--- config.mk ---
export PLATFORM = ihp-sg13g2
export DESIGN_NAME = rf_write_arbiter
export DESIGN_NICKNAME = d
export VERILOG_FILES = /design/src/rtl/rf_write_arbiter.sv
export SDC_FILE = /design/constraint.sdc
export NUM_CORES = 1
export LEC_CHECK = 0
export ABC_AREA = 1
export CORE_ASPECT_RATIO = 1.1
export CORE_MARGIN = 20
export CORE_UTILIZATION = 55
export CTS_CLUSTER_SIZE = 5
export DETAILED_ROUTE_END_ITERATION = 12
export DONT_BUFFER_PORTS = 1
export PLACE_DENSITY_LB_ADDON = 0.15
export SLEW_MARGIN = 20
export SYNTH_ARGS = -nofsm -noshare
export SYNTH_HDL_FRONTEND = slang
export SYNTH_SLANG_ARGS = --single-unit
--- constraint.sdc ---
create_clock -name clk -period 3.86 [get_ports clk]
set_input_delay 0.386 -clock clk [delete_from_list [all_inputs] [get_ports clk]]
set_output_delay 0.386 -clock clk [all_outputs]
set_load 0.05 [all_outputs]
--- src/rtl/rf_write_arbiter.sv ---
// rf_write_arbiter: two-requester writeback arbiter for a single register
// file write port. Grants one requester per cycle (round-robin or fixed
// priority), registers the winning write, and counts conflict cycles.
module rf_write_arbiter #(
  parameter int unsigned ADDR_W     = 5,
  parameter int unsigned XLEN       = 32,
  parameter int unsigned FIXED_PRIO = 0
) (
  input  logic              clk,
  input  logic              reset,
  input  logic              req0_valid,
  input  logic [ADDR_W-1:0] req0_addr,
  input  logic [XLEN-1:0]   req0_data,
  output logic              req0_ready,
  input  logic              req1_valid,
  input  logic [ADDR_W-1:0] req1_addr,
  input  logic [XLEN-1:0]   req1_data,
  output logic              req1_ready,
  output logic              rf_we,
  output logic [ADDR_W-1:0] rf_wa,
  output logic [XLEN-1:0]   rf_wd,
  output logic [15:0]       conflict_cnt,
  output logic              last_grant
);

  logic              we_reg;
  logic [ADDR_W-1:0] wa_reg;
  logic [XLEN-1:0]   wd_reg;
  logic [15:0]       cnt_reg;
  logic              lg_reg;
  logic              both_valid;

  assign both_valid = req0_valid && req1_valid;

  // Grant decision: purely from valids and the last grant; nothing granted in reset.
  always_comb begin
    req0_ready = 1'b0;
    req1_ready = 1'b0;
    if (!reset) begin
      if (both_valid) begin
        // last_grant==1 means requester 1 went last, so requester 0 is next
        if ((FIXED_PRIO != 0) || lg_reg) begin
          req0_ready = 1'b1;
        end else begin
          req1_ready = 1'b1;
        end
      end else begin
        req0_ready = req0_valid;
        req1_ready = req1_valid;
      end
    end
  end

  // Register the granted write; writes to register 0 are accepted but suppressed.
  always_ff @(posedge clk) begin
    if (reset) begin
      we_reg <= 1'b0;
      wa_reg <= '0;
      wd_reg <= '0;
      lg_reg <= 1'b1;
    end else if (req0_ready) begin
      we_reg <= (req0_addr != '0);
      wa_reg <= req0_addr;
      wd_reg <= req0_data;
      lg_reg <= 1'b0;
    end else if (req1_ready) begin
      we_reg <= (req1_addr != '0);
      wa_reg <= req1_addr;
      wd_reg <= req1_data;
      lg_reg <= 1'b1;
    end else begin
      we_reg <= 1'b0;
    end
  end

  // Saturating count of cycles where both requesters contend.
  always_ff @(posedge clk) begin
    if (reset) begin
      cnt_reg <= '0;
    end else if (both_valid && (cnt_reg != 16'hFFFF)) begin
      cnt_reg <= cnt_reg + 16'd1;
    end
  end

  assign rf_we        = we_reg;
  assign rf_wa        = wa_reg;
  assign rf_wd        = wd_reg;
  assign conflict_cnt = cnt_reg;
  assign last_grant   = lg_reg;

endmodule

# Word-level counts from Yosys, hierarchy flattened
# Index checks and enable logic that the tools add are counted.
dict set report word_totals {
  regBits 55
  latchBits 0
  ram_bits 0
  romBits 0
  in_bits 78
  output_inout_bits 57
  wordCells 26
  mem_count 0
}
dict set report classes {
  addsub 1
  multipliers 0
  div_mod_pow 0
  order_cmp 0
  eq_ne 1
  shifts 0
  muxes 14
  bitwise_logic 0
  n_reduce_logical 5
}
# operator count
set op_table {}
lappend op_table {{$mux W32} 2}
lappend op_table {{$add A16 B1 Y16 const B} 1}
lappend op_table {{$ne A16 B16 Y1 const B} 1}
lappend op_table {{$mux W1} 10}
lappend op_table {{$mux W5} 2}
lappend op_table {{$reduce_bool A5 Y1} 2}
lappend op_table {{$logic_and A1 B1 Y1} 2}
lappend op_table {{$reduce_bool A2 Y1} 1}

# Logic depth before layout (Yosys ltp)
# Gate-level depths: netlist of the first run.
dict set report logic_depth {
  depth_word 5
  depth_mapped 12
  depth_no_buf 11
}

# Least setup slack after synthesis of the first run
# No wires, ideal clock.
dict set report synth_path {
  kind {register to register}
  start {register cnt_reg[1] (netlist: conflict_cnt[1])}
  end {register cnt_reg[12] (netlist: conflict_cnt[12])}
  t_arrival_ns 1.729
  required_ns 3.736
  path_slack_ns 2.006
  path_stages_with_launch 12
  path_buffers 1
  path_cell_list {dfrbpq_1 > nand2_2 > nor3_2 > nand4_1 > nor3_2 > nand4_1 > nor3_2 > nand3_1 > buf_4 > nand2_2 > nand2_1 > a21oi_2}
}
dict set report synth_between {
  elab_chain_len 2
}
# item line
set synth_lines {}
lappend synth_lines {{start: declaration} 29} ;# logic [15:0] cnt_reg;
lappend synth_lines {{start signal: assignment} 81} ;# cnt_reg <= cnt_reg + 16'd1;
lappend synth_lines {{branches (longest 2 deep; another with $add A16 B1 Y16)} -}
# Parallel ways; which one is timed is not known.
# A chain may end at the register's enable or synchronous reset.

# Worst setup path in the final report of the first run
dict set report layout_path {
  start {register cnt_reg[0] (netlist: conflict_cnt[0])}
  end {register cnt_reg[3] (netlist: conflict_cnt[3])}
}
# The elaborated chain is that of the path after synthesis.

==> results by group, run 1 <==
Synthesis
  – Yosys reg bits: 55
  – Mapped Cells: 345
  – Area leader, netlist: dfrbpq_1
  – Synth Flop Type: dfrbpq_1
  – Number of synthesis warnings: 1
  – Synth Cell Area: 5369 µm²
  – Seq/Total Area, Yosys: 0.5019
  – Mean post-synth cell area: 15.56 µm²
  – Netlist cell types: 23
  – Synth cell count leaders: nand2_1, dfrbpq_1, a21oi_1
  – Top cells by area, synth: dfrbpq_1, a21o_1, nand2_1
  – Top-count cell post-synth: nand2_1
  – Synth top area share: 0.5019

STA
  – Final period util: 0.6258
  – Max-fanout violation count: 0
  – Tmin final: 2415 ps
  – # setup viols final: 0
  – Slew Limit Fails: 0
  – Setup tns final: 0 ps
  – Final hold vios: 0
  – Clk_skew: 3.204 ps
  – Rel. slew slack: 0.8629
  – Worst slew pin tran: roughly 340 ps
  – Final setup margin: 1445 ps
  – Unrepaired setup endpoints after global routing: no
  – Top achievable clock speed: 414.0 MHz

Cells and area
  – Share of layout cells above drive strength 1: 0.06538
  – Area of the multi-input gates: 2361 µm²
  – Antenna fix cells: 0
  – FF+latch area: ~2700 µm²
  – Layout Nets: a little under 500
  – Finished Cell Area: 5902 µm²
  – Fillers: 484
  – P&R area growth vs syn: 9.936%
  – Post-Layout Cell Count: 413

Setup path
  – CP arrival: approximately 2500 ps
  – Crit path required time: 3980 ps
  – Flop2flop setup slack: approximately 1400 ps
  – Crit end category: flop
  – CP Launch Type: flop
  – Critical-path maximum fanout: 7
  – Critical setup path kind: flop to flop

Floorplanning
  – Die W: 134.2 µm
  – Die Area: 19270 µm²
  – Tap cell count: 0
  – Die height: 143.6 µm
  – Core Region: 9199 µm²
  – Site Rows: 26
  – I/O pin count: between 100 and 150
  – Initial cell density of the core: 0.5836

Clock tree
  – CTS sink cnt: 55
  – H-tree Lvls: 3
  – Post-CTS sizing: 0
  – CTS root buf: buf_4
  – Setup Buffers After CTS: 0
  – Clk buf depth: 2
  – Hold buffer count at CTS: 0
  – CTS tree: built
  – Clock Latency Late Sink: ~230 ps
  – CTS buffer count: 9
  – Clock-pin slew on the worst setup and hold paths: 50 ps

Global routing
  – Gr usage total: 0.08107
  – Vias in the first global route: between 2000 and 2500
  – Largest net degree at the start of global routing: 46
  – Global-route wire length before repair: 16.57 mm
  – Total gr overflow: 0
  – Initial antenna violation count: 0

Routing
  – DRT iter0 DRCs: 133
  – Metal4 wire len: 242 µm
  – Post-Route WL: about 11 mm
  – Antenna Violating Nets Remaining: 0
  – Metal3 routed WL: 4.748 mm
  – Vias per cell: 5.712
  – Via count: ~2400
  – Detailed Routing Iterations Pass 1: 4
  – Drt drc: 0
  – Metal2 wire length: 6.327 mm
  – Routed length per placed instance: 27.40 µm

Placed design
  – Final HPWL DP: around 9.4 mm
  – Routability cong.: 0.5495
  – Port Buffers: 0
  – DP Cell Count: 403
  – Pre-CTS setup slack: 1483 ps
  – Dpl cell area: 5766 µm²

Power
  – Worst VDD drop: 2.600 mV
  – Leakage: 0.2276 µW
  – PD cells: 200.4 nW/µm²

Run
  – Max cap viols: 0

Run status
  – Status: completed

Worst hold path
  – Worst hold-check path type: input port to flop
-- layout by cell type (no fill, tap or decap) --
cell type and n:
nand4_1 2, nor3_2 3, o21ai_1 40, nand2_2 2
nor2_1 17, nor2_2 9, dfrbpq_1 55, a21oi_1 42
inv_1 15, inv_2 2, nand3_1 18, inv_8 1
nand2b_1 5, a21oi_2 1, buf_1 28, a22oi_1 3
tiehi 55, a21o_1 35, buf_4 9, nor4_1 2
nand2_1 58, xnor2_1 11
-- cells by family (layout without fill, tap and decap cells) --
group | after synthesis | count (layout) | synth area share
AO/OA/AOI/OAI | 121 | 121 | 0.2301
AND/OR/NAND/NOR | 116 | 116 | 0.1798
flip-flops | 55 | 55 | 0.5019
buffers and inverters | 41 | 55 | 0.05712
XOR/XNOR | 11 | 11 | 0.02974
other | 1 | 55 | 0.001352
-- area by class of cell --
| type | count | share of cell area |
|---|---|---|
| clock buffers | 9 | 0.02213 |
| clock inverters | 1 | 0.0009222 |
| inverters | 17 | 0.01844 |
| multi-input cells | 248 | 0.3999 |
| flip-flops and latches | 55 | 0.4565 |
| tie cells | 55 | 0.06763 |
| repair buffers | 28 | 0.03443 |
-- path summary, 6_finish.rpt --
kind	end	from	cells after the start
min	rf_wd[8]	reset	1
max reg2reg	conflict_cnt[3]	conflict_cnt[0]	12
max	conflict_cnt[3]	conflict_cnt[0]	12
min reg2reg	rf_wd[4]	rf_wd[4]	2
-- per-layer routing --
layer	vias to the layer above	part of all wire	track usage
Metal5	-	0	0
Metal4	0	0.021	0
Metal3	47	0.42	0.1180
Metal2	1020	0.56	0.2204
Metal1	1292	-	-
-- registers in the layout (all words and copies together), names as in the netlist --
name and cells:
rf_wd 32, last_grant 1, rf_wa 5, conflict_cnt 16, rf_we 1
-- critical path, stage by stage, from the launching register on --
cell      delay [ps]
dfrbpq_1         380
nand2_2          140
nor3_2           150
nand4_1          220
nor3_2           210
nand4_1          250
nor3_2           170
nand3_1          270
nand2_2          200
inv_8             50
buf_1            140
nor2_2            70
nor2_1            40
-- power breakdown --
part           internal, µW  total (µW)  switching, µW
clock network          86.7         198            112
registers               813         894           80.9
logic                  35.3        90.9           55.5
total                   935        1180            248
-- metrics by stage --
stage / util / hold slack [ps] / power, µW
6_report: 0.6416 / 208.2 / 1183
4_1_cts: 0.6416 / 207.5 / 1196
5_1_grt: 0.6416 / 193.6 / 1226
3_3_place_gp: 0.6268 / 445.8 / 993.1
3_5_place_dp: 0.6268 / 448.9 / 996.1
2_1_floorplan: - / 429.9 / 970.9
(Power assumes the default switching activity.)
==> run 2: changes to the inputs <==
==> constraint.sdc (replaced) <==
create_clock -name clk -period 2.2 [get_ports clk]
set_input_delay 0.22 -clock clk [delete_from_list [all_inputs] [get_ports clk]]
set_output_delay 0.22 -clock clk [all_outputs]
set_load 0.05 [all_outputs]
==> run 2 against run 1 <==
Highest routed layer is now Metal5. Utilization rose by 0.95 points. Clock skew rose by 0.71 ps. Critical path depth did not move. Global-route usage rose by 0.55 points.
==> results by group, run 2 (synthesized netlist as in run 1, its figures left out) <==
Run status
  – Status: completed

Floorplanning
  – Die Area: 19270 µm² (unchanged)
  – Die height: 143.6 µm (unchanged)
  – Die W: 134.2 µm (unchanged)
  – Core Region: 9199 µm² (unchanged)
  – I/O pin count: 135 (unchanged)
  – Tap cell count: 0 (unchanged)
  – Initial cell density of the core: 0.5836 (unchanged)
  – Site Rows: 26 (unchanged)

Clock tree
  – CTS buffer count: 9 (unchanged)
  – CTS tree: built
  – Clock-pin slew on the worst setup and hold paths: 50 ps (about the same)
  – CTS root buf: buf_4
  – Hold buffer count at CTS: 0 (unchanged)
  – Clk buf depth: 2 (unchanged)
  – CTS sink cnt: 55 (unchanged)
  – Clock Latency Late Sink: 240 ps (about the same)
  – H-tree Lvls: 3 (unchanged)

Global routing
  – Global-route wire length before repair: 17.73 mm (+7.0%)
  – Largest net degree at the start of global routing: 46 (unchanged)
  – Total gr overflow: 0 (unchanged)
  – Vias in the first global route: 2495 (+5.6%)
  – Gr usage total: 0.08656 (+0.005487)
  – Initial antenna violation count: 0 (unchanged)

Cells and area
  – Share of layout cells above drive strength 1: 0.06353 (-0.001846)
  – Layout Nets: 504 (+2.4%)
  – Fillers: 480 (-0.83%)
  – Antenna fix cells: 0 (unchanged)
  – Most common cell after layout, fill and taps aside: nand2_1
  – Final core utilization: 0.6511 (+0.009468)
  – Largest register FFs: 32 (unchanged)
  – Most frequent cells in the layout: nand2_1, dfrbpq_1, tiehi, a21oi_1
  – Area of the multi-input gates: 2361 µm² (unchanged)
  – FF+latch area: 2694 µm² (unchanged)
  – Finished Cell Area: 5989 µm² (+1.5%)
  – P&R area growth vs syn: 11.56%
  – Post-Layout Cell Count: 425 (+2.9%)

STA
  – Setup tns final: 0 ps (unchanged)
  – Slew Limit Fails: 0 (unchanged)
  – Final period util: 0.9168 (+0.2911)
  – Top achievable clock speed: 495.8 MHz (+20%)
  – # setup viols final: 0 (unchanged)
  – Tmin final: 2017 ps (-398.4 ps)
  – Clk_skew: 3.910 ps (+0.7059 ps)
  – Rel. slew slack: 0.8669 (+0.004023)
  – Final hold vios: 0 (unchanged)
  – Worst slew pin tran: 333.7 ps (-10.09 ps)
  – Max-fanout violation count: 0 (unchanged)

Setup path
  – Crit path cell chain: nand2_2, nor3_2, nand4_1, nor3_2, nand4_1, nor3_2, nand3_1, buf_1, buf_1, nand3_1, nand2_1, nor2_1
  – Crit path required time: 2320 ps (-1660 ps)
  – CP peak stage delay: 240 ps (-140 ps)
  – CP arrival: 2140 ps (-390 ps)
  – CP Launch Type: flop
  – Critical-path maximum fanout: 8 (+1)
  – Crit path max-delay cell type: nand4_1
  – Critical setup path kind: flop to flop
  – Crit path top cell by count: nor3_2
  – Crit end category: flop

Routing
  – Drt drc: 0 (unchanged)
  – Routed length per placed instance: 27.90 µm (+1.8%)
  – Detailed Routing Iterations Pass 1: 4 (unchanged)
  – Antenna Violating Nets Remaining: 0 (unchanged)
  – Vias per cell: 5.701 (-0.19%)
  – DRT iter0 DRCs: 135 (+1.5%)
  – Post-Route WL: 11.86 mm (+4.8%)
  – Via count: 2423 (+2.7%)

Power
  – Power share of the clock group: 0.172 (+0.004)
  – Post-layout power: 2094 µW (+77%)
  – Sw power: 451.4 µW (+82%)
  – Leakage: 0.2230 µW (-2.0%)
  – Sequential share of power: 0.737 (-0.018)
  – Switching part of the total: 0.2156 (+0.006004)
  – PD cells: 349.7 nW/µm² (+74%)
  – Internal: 1643 µW (+76%)
  – Worst VDD drop: 3.234 mV (+24%)
  – Logic pwr share: 0.091 (+0.014)

Placed design
  – Final HPWL DP: 9.798 mm (+3.8%)
  – Port Buffers: 0 (unchanged)
  – Routability cong.: 0.5490 (about the same)
  – DP Cell Count: 414 (+2.7%)
  – Dpl cell area: 5846 µm² (+1.4%)

Run
  – Max cap viols: 0 (unchanged)

Worst hold path
  – Worst hold-check path type: input port to flop
[run 2: cell types whose count changed in the layout (fill, tap and decap cells not counted), sizes merged]
cell  change
buf      +12
[run 2: through the flow]
step | hold slack [ps] | setup WS [ps]
floorplan | 334.9 | 346.5
global placement | 293.7 | 350.0
detailed placement | 300.4 | 186.6
CTS | 42.98 | 161.5
global route | 27.17 | -7.701
finish | 30.43 | 183.0
[run 2: worst max-delay path, delay by kind of cell, from the launching register on]
| kind | cells | cell delay (ps) |
|---|---|---|
| flip-flops | 1 | 200 |
| buffers and inverters | 2 | 310 |
| AND/OR/NAND/NOR | 10 | 1390 |
[run 2: final cells by class]
| class | count | share of cell area |
|---|---|---|
| clock buffer | 9 | 0.02181 |
| clock inverter | 1 | 0.0009088 |
| inverter | 17 | 0.01818 |
| multi-input combinational | 248 | 0.3941 |
| sequential | 55 | 0.4499 |
| tie | 55 | 0.06665 |
| timing repair buffer | 40 | 0.04847 |
[run 2: power by group through the flow]
stage | combinational [µW] | sequential (µW) | clock [µW]
after floorplan | 133 | 1570 | 0
after global placement | 183 | 1560 | 0
after detailed placement | 189 | 1570 | 0
after CTS | 189 | 1550 | 371
after global routing | 215 | 1550 | 404
final | 190 | 1540 | 361
[run 2: final timing paths]
path | start | endpoint | slack, ps | cells after the start
setup reg to reg | conflict_cnt[1] | conflict_cnt[6] | 180 | 12
hold reg to reg | conflict_cnt[9] | conflict_cnt[15] | 440 | 4
hold / removal | reset | rf_wa[2] | 30 | 1
setup / recovery | conflict_cnt[1] | conflict_cnt[6] | 180 | 12
[run 2: per-layer routing]
metal / wire (µm) / GRT usage
Metal4: 408 / 0.004544
Metal5: 4 / 0
Metal3: 4947 / 0.1235
Metal2: 6497 / 0.2340
[run 2: what timing repair did]
action	CTS	global route
setup buffers	0	1
resized for setup	0	0
setup endpoints to repair	0	8
